===== src/rtl/fifo_burst_writer.sv =====
// Write-side burst producer: pushes burst_len words (seed, seed+stride, ...) into the FIFO, stalling on full_bar.
// Define FIFO_WRITER_CHECKSUM_EN to append an XOR checksum word after the payload.
`timescale 1ns/1ps
module fifo_burst_writer #(
  parameter int DATA_WIDTH = 8,
  parameter int LEN_WIDTH  = 8
) (
  input  logic                  wclk,
  input  logic                  reset,
  input  logic                  start,
  input  logic                  abort,
  input  logic [LEN_WIDTH-1:0]  burst_len,
  input  logic [DATA_WIDTH-1:0] seed,
  input  logic [DATA_WIDTH-1:0] stride,
  input  logic                  full_bar,
  output logic                  put,
  output logic [DATA_WIDTH-1:0] data_in,
  output logic                  busy,
  output logic                  done,
  output logic [LEN_WIDTH-1:0]  words_written
);

  typedef enum logic [1:0] {
    S_IDLE  = 2'd0,
    S_WRITE = 2'd1,
    S_CSUM  = 2'd2,
    S_DONE  = 2'd3
  } state_t;

  state_t                state_q, state_d;
  logic                  put_q, busy_q, done_q;
  logic [DATA_WIDTH-1:0] data_q, data_d;
  logic [DATA_WIDTH-1:0] stride_q, stride_d;
  logic [LEN_WIDTH-1:0]  cnt_q, cnt_d;
  logic [LEN_WIDTH-1:0]  len_q, len_d;
  logic [LEN_WIDTH-1:0]  cnt_inc;
  logic                  accept;
`ifdef FIFO_WRITER_CHECKSUM_EN
  logic [DATA_WIDTH-1:0] csum_q, csum_d;
`endif

  // put_q is a register, so acceptance only combines two already-stable values
  assign accept  = put_q & full_bar;
  assign cnt_inc = cnt_q + LEN_WIDTH'(1);

  always_comb begin
    state_d  = state_q;
    data_d   = data_q;
    stride_d = stride_q;
    cnt_d    = cnt_q;
    len_d    = len_q;
`ifdef FIFO_WRITER_CHECKSUM_EN
    csum_d   = csum_q;
`endif
    case (state_q)
      S_IDLE: begin
        if (start) begin
          len_d    = burst_len;
          stride_d = stride;
          data_d   = seed;
          cnt_d    = '0;
`ifdef FIFO_WRITER_CHECKSUM_EN
          csum_d   = '0;
`endif
          state_d  = (burst_len == '0) ? S_DONE : S_WRITE;
        end
      end
      S_WRITE: begin
        if (accept) begin
          data_d = data_q + stride_q;
          cnt_d  = cnt_inc;
`ifdef FIFO_WRITER_CHECKSUM_EN
          csum_d = csum_q ^ data_q;
          if (cnt_inc == len_q) begin
            data_d  = csum_q ^ data_q;
            state_d = S_CSUM;
          end
`else
          if (cnt_inc == len_q) state_d = S_DONE;
`endif
        end
        if (abort) state_d = S_IDLE;
      end
`ifdef FIFO_WRITER_CHECKSUM_EN
      S_CSUM: begin
        if (accept) state_d = S_DONE;
        if (abort)  state_d = S_IDLE;
      end
`endif
      S_DONE:  state_d = S_IDLE;
      default: state_d = S_IDLE;
    endcase
  end

  // Outputs are registered from the next state so they change only on wclk
  always_ff @(posedge wclk or posedge reset) begin
    if (reset) begin
      state_q  <= S_IDLE;
      put_q    <= 1'b0;
      busy_q   <= 1'b0;
      done_q   <= 1'b0;
      data_q   <= '0;
      stride_q <= '0;
      cnt_q    <= '0;
      len_q    <= '0;
`ifdef FIFO_WRITER_CHECKSUM_EN
      csum_q   <= '0;
`endif
    end else begin
      state_q  <= state_d;
      put_q    <= (state_d == S_WRITE) || (state_d == S_CSUM);
      busy_q   <= (state_d != S_IDLE);
      done_q   <= (state_d == S_DONE);
      data_q   <= data_d;
      stride_q <= stride_d;
      cnt_q    <= cnt_d;
      len_q    <= len_d;
`ifdef FIFO_WRITER_CHECKSUM_EN
      csum_q   <= csum_d;
`endif
    end
  end

  assign put           = put_q;
  assign busy          = busy_q;
  assign done          = done_q;
  assign data_in       = data_q;
  assign words_written = cnt_q;

endmodule


===== config.mk =====
export PLATFORM = asap7
export DESIGN_NAME = fifo_burst_writer
export DESIGN_NICKNAME = d
export VERILOG_FILES = /design/src/rtl/fifo_burst_writer.sv
export SDC_FILE = /design/constraint.sdc
export NUM_CORES = 1
export LEC_CHECK = 0
export BUFFER_PORTS_ARGS = -buffer_cell BUFx4_ASAP7_75t_R
export CORE_MARGIN = 0.75
export CORE_UTILIZATION = 35
export CORNER = BC
export CTS_CLUSTER_DIAMETER = 8
export CTS_CLUSTER_SIZE = 20
export DETAILED_ROUTE_END_ITERATION = 8
export HOLD_SLACK_MARGIN = 12.0
export PLACE_DENSITY = 0.61
export SETUP_SLACK_MARGIN = 15.0
export SYNTH_ARGS = -nofsm -noshare
export SYNTH_HDL_FRONTEND = slang
export SYNTH_SLANG_ARGS = --single-unit

===== constraint.sdc =====
# times in ps, capacitances in fF
create_clock -name wclk -period 320 [get_ports wclk]
set_input_delay 48 -clock wclk [delete_from_list [all_inputs] [get_ports wclk]]
set_output_delay 48 -clock wclk [all_outputs]
set_load 5 [all_outputs]

==> results of run 1 <==
## area by class of cell
type | instances | area share [%]
Clock buffer | 7 | 1.684
Clock inverter | 1 | 0.2063
Inverter | 27 | 2.853
Multi-Input combinational cell | 160 | 43.49
Sequential cell | 35 | 31.28
Tap cell | 72 | 4.950
Tie cell | 35 | 3.609
Timing Repair Buffer | 50 | 11.93
## kinds of logic after synthesis
kind of cell / count (synthesis) / share of synthesized area, %
other: 1 / 0.1272
DFF: 35 / 38.59
AOI/OAI and AO/OA: 69 / 23.62
adders and majority gates: 4 / 1.951
buffers and inverters: 44 / 7.634
and+or+nand+nor: 69 / 19.55
xor gates and xnor gates: 18 / 8.524
## cells in the final DEF, fill, tap and decap left out, types with 2 or more instances in the layout
cell type	synthesis	routed
BUFx4	0	47
DFFASRHQNx1	35	35
TIEHIx1	1	35
INVx1	26	26
OA21x2	24	24
NAND2x1	22	22
AO21x1	12	12
XOR2x2	9	9
AND3x1	9	9
OR3x1	7	7
AND2x2	6	6
OAI21x1	6	6
OR5x1	6	6
XNOR2x2	6	6
OR4x1	5	5
AOI21x1	5	5
BUFx2	13	5
OAI22x1	4	4
AO22x1	4	4
AOI22x1	3	3
AND4x1	3	3
XNOR2x1	3	3
BUFx3	2	3
NAND3x1	2	2
MAJx2	2	2
OA211x2	2	2
AND5x1	2	2
NOR3x1	2	2
AO32x1	2	2
NOR2x1	2	2
FAx1	2	2
BUFx8	0	2
## layer usage
layer / vias up / part of all wire (%)
M1: 941 / -
M2: 1374 / 40
M3: 115 / 50
M4: 28 / 7.2
M5: 0 / 2.5
M6: 0 / 0
M7: - / 0
## registers in the layout, summed over array words and instances, names as in the netlist
name and cells:
data_in 8, len_q 8, stride_q 8, words_written 8, busy 1, done 1
put 1
## power by group through the flow
stage                     clock network [mW]  registers [mW]  logic (mW)
after global routing                   0.118           0.276       0.447
after detailed placement                   0           0.276       0.429
final                                  0.112           0.271       0.429
after global placement                     0           0.275       0.428
after CTS                              0.113           0.272       0.431
after floorplan                            0           0.240       0.391
## worst register-to-register path: cells and delay by family, from the launching register on
family | cells | stage delay [ps]
compound gates | 4 | 85
fa+ha+maj | 3 | 74
flops | 1 | 58
xor+xnor | 1 | 21
## stage by stage
stage | utilization [%] | worst slack, ps
3_3_place_gp | 43.32 | 75.64
2_1_floorplan | - | 81.90
5_1_grt | 44.16 | 62.95
3_5_place_dp | 43.32 | 73.46
6_report | 44.16 | 69.31
4_1_cts | 44.16 | 69.42
## worst paths after layout
path | slack, ps | to | from | cells past startpoint
min reg2reg | 47 | words_written[6]$_DFFE_PP0P_ | words_written[6]$_DFFE_PP0P_ | 1
min in group asynchronous | 36 | data_in[3]$_DFFE_PP0P_ | reset | 3
max | 69 | data_in[6]$_DFFE_PP0P_ | stride_q[1]$_DFFE_PP0P_ | 8
min | 19 | busy$_DFF_PP0_ | abort | 2
max in group asynchronous | 257 | busy$_DFF_PP0_ | reset | 3
max reg2reg | 69 | data_in[6]$_DFFE_PP0P_ | stride_q[1]$_DFFE_PP0P_ | 8
==> out/qor.txt, run 1 <==
status: finished clean
setup total negative slack: 0 ps
combinational power share: 52.8%
Internal Power: 479.8 uW
fin. max-slew vios: 0
register area share after synthesis: 38.59%
Worst setup EP type: flop
cell repeated most along the worst path: MAJx2
Max Fanout on Critical Path: 4
global-route wire length before repair: 1133 um
count of final setup violators: 0
global routing's busiest layer: M2
M3 track demand over resource: 13.31%
GRT overflow: 0
Period minus WS final: 250.7 ps
Max IR drop VDD: 6045 uV
Post-CTS Setup Bufs: 0
H-tree depth reported by CTS: 2
Net Sw Frac: 40.88%
M2 usage: 15.37%
Psw: 331.8 uW
Initial DRC Count: 54
post-synth top area cell: DFFASRHQNx1
CORE AREA: 96.05 um^2
pwr/cell area: 19140 nW/um^2
final-report hold violation count: 0
Starting Density: 35.79%
DRT M2 WL: 279 um
worst min path class: in -> reg
TritonCTS clock tree: built
unrepaired setup endpoints after global routing: no
Slowest Stage Delay on Critical Path: 58 ps
die area: 130.2 um^2
yosys warns: 1
top cell type's share of synthesized area: 38.59%
buffers added on ports: 47
PnR Total Power: 811.6 uW
final wirelength: 691 um
register area: 13.27 um^2
WL per Instance: 1.786 um
Clk pin slew, worst setup/hold paths: 26 ps
GRT Overall Usage: 6.611%
Flop pwr share: 33.4%
Max Root-Sink Buffers: 2
n_diodes: 0
M3 WL: 343 um
Post-DP Area: 41.61 um^2
slowest CP cell: DFFASRHQNx1
CTS buffer count: 5
ys flop type: DFFASRHQNx1
Clk pwr share: 13.7%
share of cells above drive strength 1: 36.83%
flops & latches, synth: 35
count leader, synth: DFFASRHQNx1
worst path cell trace: OA211x2, AOI211x1, FAx1, MAJx2, MAJx2, XOR2x2, OA21x2, OAI22x1
drt pass-1 iters: 3
post-route cell area: 42.41 um^2
clock root buffer: BUFx2
Max Clk Rate: 3.989 GHz
# clock sinks: 35
CP bufs+invs: 0
Die H: 11.41 um
CP delay by family, top: compound AO/OA/AOI/OAI gates
Post-CTS Resized: 0
vias: 2458
Ports: 48
CP required: 346 ps
gp weighted congestion: 0.5358
Post-synth ARST share: 100.0%
Finished Layout Cells: 387
worst skew pair latency: 40 ps
fin crit share: 78.34%
final hold slack: 18.90 ps
# rows: 36
Avg Cell Area, Syn: 0.1433 um^2
largest cells by area after synthesis: DFFASRHQNx1, OA21x2, NAND2x1
die width: 11.41 um
Synth Instances: 240
multi-input logic area: 18.44 um^2
Final nets: 345
worst slew pin tran: 90.92 ps
Critical Path AT: 276 ps
Remaining DRCs: 0
top cells by count, synth: DFFASRHQNx1, INVx1, OA21x2, NAND2x1, BUFx2
WS Path Type: reg -> reg
M4 routed WL: 50 um
Rel. slew slack: 71.59%
area grow syn2layout: 23.37%
mapped cell area: 34.38 um^2
Pleak: 21.93 nW
Filler Cell Count: 523
Netlist cell types: 42
clock skew: 5.584 ps
largest net degree at the start of global routing: 36
startpoint types: flop
dpl cells: 379
max_cap viols: 0
Post-DP HPWL: 517.8 um
M4 Usage GRT: 1.774%
cts hold-fix bufs: 0
vias per inst: 6.351
vias in the first global route: 2347
post-route ant nets: 0
(Power assumes the default switching activity.)
==> inputs of run 2 (changes only) <==
- PLACE_DENSITY: 0.61 -> 0.63
- clock period: 320 -> 215 ps (I/O delays scaled with it)
==> out/qor.txt, run 2 (synthesis results as in run 1) <==
Post-DP Area: 43.97 um^2 (was 41.61 um^2)
Internal Power: 797.3 uW (was 479.8 uW)
startpoint types: flop (unchanged)
Remaining DRCs: 0 (unchanged)
combinational power share: 59.6% (was 52.8%)
count of final setup violators: 1 (was 0)
Period minus WS final: 228.1 ps (was 250.7 ps)
reg-to-reg slack, setup: -13 ps (was 69 ps)
area grow syn2layout: 36.89% (was 23.37%)
vias in the first global route: 2564 (was 2347)
Ports: 48 (unchanged)
Worst setup EP type: flop (unchanged)
CTS buffer count: 5 (unchanged)
post-route cell area: 47.06 um^2 (was 42.41 um^2)
Die H: 11.41 um (unchanged)
post-route ant nets: 0 (unchanged)
worst skew pair latency: 38 ps (was 40 ps)
multi-input logic area: 18.50 um^2 (was 18.44 um^2)
Pleak: 26.34 nW (was 21.93 nW)
worst reg2reg path depth: 8 (unchanged)
Max Root-Sink Buffers: 2 (unchanged)
clock skew: 2.961 ps (was 5.584 ps)
register area: 13.27 um^2 (unchanged)
TritonCTS clock tree: built (unchanged)
Finished Layout Cells: 443 (was 387)
commonest non-fill, non-tap cell in the layout: BUFx4 (unchanged)
Filler Cell Count: 481 (was 523)
share of cells above drive strength 1: 46.36% (was 36.83%)
n_diodes: 0 (unchanged)
vias: 2714 (was 2458)
Clk pwr share: 12.5% (was 13.7%)
global-route wire length before repair: 1211 um (was 1133 um)
die area: 130.2 um^2 (unchanged)
Net Sw Frac: 38.95% (was 40.88%)
pwr/cell area: 27750 nW/um^2 (was 19140 nW/um^2)
CORE AREA: 96.05 um^2 (unchanged)
vias per inst: 6.126 (was 6.351)
Setup crit start: stride_q[1]$_DFFE_PP0P_ (unchanged)
final hold slack: 14.32 ps (was 18.90 ps)
failing checks: negative setup slack
largest net degree at the start of global routing: 36 (unchanged)
max_cap viols: 0 (unchanged)
Psw: 508.8 uW (was 331.8 uW)
GRT Overall Usage: 7.072% (was 6.611%)
final wirelength: 737 um (was 691 um)
Initial DRC Count: 58 (was 54)
fin crit share: 106.1% (was 78.34%)
die width: 11.41 um (unchanged)
Critical Path AT: 253 ps (was 276 ps)
Starting Density: 35.79% (unchanged)
worst min path class: in -> reg (unchanged)
WL per Instance: 1.664 um (was 1.786 um)
Final nets: 401 (was 345)
Rel. slew slack: 74.35% (was 71.59%)
crit path to: data_in[6]$_DFFE_PP0P_ (unchanged)
CP required: 240 ps (was 346 ps)
commonest cells after routing, fill and taps aside: BUFx4, BUFx3, DFFASRHQNx1, TIEHIx1 (was BUFx4, DFFASRHQNx1, TIEHIx1)
dpl cells: 406 (was 379)
status: finished, violations left (was finished clean)
GRT overflow: 0 (unchanged)
Max IR drop VDD: 8213 uV (was 6045 uV)
# rows: 36 (unchanged)
worst slew pin tran: 82.08 ps (was 90.92 ps)
Final WS setup: -13.07 ps (was 69.31 ps)
Clk pin slew, worst setup/hold paths: 25 ps (was 26 ps)
buffers added on ports: 47 (unchanged)
fin. max-slew vios: 0 (unchanged)
origin of the critical flop-to-flop path: stride_q[1]$_DFFE_PP0P_ (unchanged)
WS Path Type: reg -> reg (unchanged)
clock root buffer: BUFx2 (unchanged)
setup total negative slack: -13.07 ps (was 0 ps)
H-tree depth reported by CTS: 2 (unchanged)
drt pass-1 iters: 2 (was 3)
Final Util: 49.00% (was 44.16%)
Worst R2R End: data_in[6]$_DFFE_PP0P_ (unchanged)
Flop pwr share: 27.9% (was 33.4%)
Max Fanout on Critical Path: 3 (was 4)
gp weighted congestion: 0.5577 (was 0.5358)
# clock sinks: 35 (unchanged)
Max Clk Rate: 4.385 GHz (was 3.989 GHz)
Post-DP HPWL: 565.7 um (was 517.8 um)
final-report hold violation count: 0 (unchanged)
unrepaired setup endpoints after global routing: yes (was no)
[run 2: how the worst min path moves through the flow]
stage,startpoint,end,slack [ps],cells past startpoint
after global placement,abort,busy$_DFF_PP0_,46,2
after floorplan,abort,busy$_DFF_PP0_,29,1
after detailed placement,abort,busy$_DFF_PP0_,46,2
after global routing,abort,busy$_DFF_PP0_,13,3
after CTS,seed[2],data_in[2]$_DFFE_PP0P_,12,3
final,abort,busy$_DFF_PP0_,14,3
[run 2: layout make-up]
cell class	count	share of cell area [%]
clock buffers	8	1.673
inverters	27	2.571
multi-input cells	160	39.31
flip-flops and latches	35	28.19
well taps	72	4.461
tie cells	35	3.253
repair buffers	106	20.54
[run 2: through the flow]
step / total power, mW / worst slack (ps)
2_1_floorplan: 0.9392 / -23.10
3_3_place_gp: 1.121 / -10.39
3_5_place_dp: 1.126 / -14.25
4_1_cts: 1.304 / -12.58
5_1_grt: 1.352 / -17.98
6_report: 1.306 / -13.07
[run 2: power by group through the flow]
stage          registers [mW]  clock network, mW  logic (mW)
6_report                0.364              0.163       0.779
5_1_grt                 0.370              0.172       0.810
3_5_place_dp            0.375                  0       0.751
3_3_place_gp            0.374                  0       0.747
4_1_cts                 0.366              0.164       0.774
2_1_floorplan           0.358                  0       0.582
[run 2: metal layers]
metal / global-route usage (%) / share of wire (%) / wire [um] / vias up
M7: 0 / 0 / 0 / -
M4: 2.256 / 7.7 / 57 / 26
M6: 0 / 0 / 0 / 0
M5: 1.653 / 2.4 / 18 / 0
M2: 15.29 / 38 / 277 / 1509
M3: 15.05 / 52 / 384 / 127
M1: - / - / - / 1052
[run 2: worst max-delay path, cell delays in order, from the launching register on]
cell         delay, ps
DFFASRHQNx1         49
OA211x2             34
AOI211x1            16
FAx1                21
MAJx2               25
MAJx2               20
XOR2x2              20
OA21x2              18
OAI22x1             10
[run 2: timing repair]
action	in CTS	in global routing
setup buffers	6	3
gates resized for setup	0	1
endpoints found under the hold margin	19	1
pin swaps	11	7
hold buffers	19	1
setup endpoints to repair	9	8
==> inputs of run 3 (changes only) <==
- CORE_MARGIN: 0.75 -> 1.5
- SKIP_LAST_GASP: unset -> 1
==> out/qor.txt, run 3 (synthesis results as in run 1) <==
Clk pwr share: 12.9% (was 12.5%)
GRT Overall Usage: 5.756% (was 7.072%)
count of final setup violators: 2 (was 1)
Starting Density: 35.79% (unchanged)
pwr/cell area: 27850 nW/um^2 (was 27750 nW/um^2)
vias: 2669 (was 2714)
status: finished, violations left (unchanged)
post-route cell area: 46.70 um^2 (was 47.06 um^2)
global-route wire length before repair: 1240 um (was 1211 um)
worst hold path cell count: 3 (unchanged)
# rows: 36 (unchanged)
startpoint types: flop (unchanged)
Psw: 507.0 uW (was 508.8 uW)
Max Clk Rate: 4.392 GHz (was 4.385 GHz)
Final nets: 396 (was 401)
Max Fanout on Critical Path: 4 (was 3)
unrepaired setup endpoints after global routing: yes (unchanged)
Net Sw Frac: 38.98% (was 38.95%)
Internal Power: 793.5 uW (was 797.3 uW)
CTS buffer count: 5 (unchanged)
Clk pin slew, worst setup/hold paths: 25 ps (about the same)
CORE AREA: 96.05 um^2 (unchanged)
Critical Path AT: 253 ps (about the same)
# clock sinks: 35 (unchanged)
H-tree depth reported by CTS: 2 (unchanged)
area grow syn2layout: 35.83% (was 36.89%)
fin crit share: 105.9% (was 106.1%)
drt pass-1 iters: 2 (unchanged)
M4 routed WL: 52 um (was 57 um)
PnR Total Power: 1.301 mW (was 1.306 mW)
final-report hold violation count: 0 (unchanged)
Rel. slew slack: 72.63% (was 74.35%)
DRT M2 WL: 286 um (was 277 um)
Flop pwr share: 28.0% (was 27.9%)
Final WS setup: -12.68 ps (was -13.07 ps)
Initial DRC Count: 32 (was 58)
CP required: 241 ps (was 240 ps)
clock root buffer: BUFx2 (unchanged)
fin. max-slew vios: 0 (unchanged)
worst min path class: in -> reg (unchanged)
final hold slack: 15.37 ps (was 14.32 ps)
Period minus WS final: 227.7 ps (was 228.1 ps)
worst slew pin tran: 87.60 ps (was 82.08 ps)
gp weighted congestion: 0.5268 (was 0.5577)
setup total negative slack: -13.40 ps (was -13.07 ps)
Pleak: 25.96 nW (was 26.34 nW)
Die H: 12.91 um (was 11.41 um)
die width: 12.91 um (was 11.41 um)
clock skew: 3.514 ps (was 2.961 ps)
vias per inst: 6.108 (was 6.126)
Max Root-Sink Buffers: 2 (unchanged)
post-route ant nets: 0 (unchanged)
Post-DP Area: 44.06 um^2 (was 43.97 um^2)
WL per Instance: 1.744 um (was 1.664 um)
die area: 166.7 um^2 (was 130.2 um^2)
share of cells above drive strength 1: 46.30% (was 46.36%)
final wirelength: 762 um (was 737 um)
n_diodes: 0 (unchanged)
largest net degree at the start of global routing: 36 (unchanged)
Post-DP HPWL: 593.3 um (was 565.7 um)
Ports: 48 (unchanged)
worst skew pair latency: 39 ps (was 38 ps)
worst reg2reg path depth: 8 (unchanged)
vias in the first global route: 2596 (was 2564)
Remaining DRCs: 0 (unchanged)
commonest cells after routing, fill and taps aside: BUFx4, DFFASRHQNx1, TIEHIx1 (was BUFx4, BUFx3, DFFASRHQNx1, TIEHIx1)
M3 WL: 396 um (was 384 um)
combinational power share: 59.1% (was 59.6%)
failing checks: negative setup slack (unchanged)
GRT overflow: 0 (unchanged)
buffers added on ports: 47 (unchanged)
TritonCTS clock tree: built (unchanged)
WS Path Type: reg -> reg (unchanged)
Max IR drop VDD: 8458 uV (was 8213 uV)
max_cap viols: 0 (unchanged)
Worst setup EP type: flop (unchanged)
commonest non-fill, non-tap cell in the layout: BUFx4 (unchanged)
[run 3: through the flow]
step	worst slack [ps]	utilization, %	instances
6_report	-12.68	48.62	437
5_1_grt	-21.41	48.62	437
4_1_cts	-15.27	48.53	437
3_5_place_dp	-11.89	45.87	407
3_3_place_gp	-10.33	45.87	407
2_1_floorplan	-23.10	-	274
[run 3: repair_timing]
action | in CTS | in global routing
setup buffers | 3 | 0
endpoints found under the setup margin | 7 | 7
gates resized for setup | 1 | 3
hold buffers | 20 | 0
pin swaps | 11 | 5
endpoints found under the hold margin | 20 | 0
[run 3: path summary, 6_finish.rpt]
kind / from / end / slack, ps
worst max-delay path: stride_q[1]$_DFFE_PP0P_ / data_in[6]$_DFFE_PP0P_ / -13
max in group asynchronous: reset / len_q[4]$_DFFE_PP0P_ / 169
worst max register to register: stride_q[1]$_DFFE_PP0P_ / data_in[6]$_DFFE_PP0P_ / -13
worst min-delay path: abort / busy$_DFF_PP0_ / 15
worst min register to register: words_written[6]$_DFFE_PP0P_ / words_written[6]$_DFFE_PP0P_ / 46
min in group asynchronous: reset / data_in[3]$_DFFE_PP0P_ / 20
[run 3: cell type report]
class                      count  area [um^2]
clock buffer                   7       0.7727
fill                         505        49.35
inverter                      27        1.225
multi-input combinational    160        18.57
sequential                    35        13.27
tap                           72        2.100
tie                           35        1.531
timing repair buffer         101        9.229
[run 3: power by group through the flow]
stage / logic (mW) / registers, mW / clock network [mW]
3_5_place_dp: 0.757 / 0.372 / 0
3_3_place_gp: 0.754 / 0.372 / 0
5_1_grt: 0.801 / 0.370 / 0.176
4_1_cts: 0.771 / 0.365 / 0.169
6_report: 0.768 / 0.365 / 0.167
2_1_floorplan: 0.582 / 0.358 / 0
[run 3: routing by layer]
metal	global-route usage [%]	share of wire (%)
M3	12.47	52
M2	11.96	38
M7	0	0
M4	1.796	6.8
M6	0	0
M5	1.625	3.4
[run 3: worst max-delay path, cell delays in order (launching register included)]
cell and delay (ps):
DFFASRHQNx1 51, OA211x2 33, AOI211x1 15, FAx1 21
MAJx2 25, MAJx2 20, XOR2x2 20, OA21x2 18
OAI22x1 10
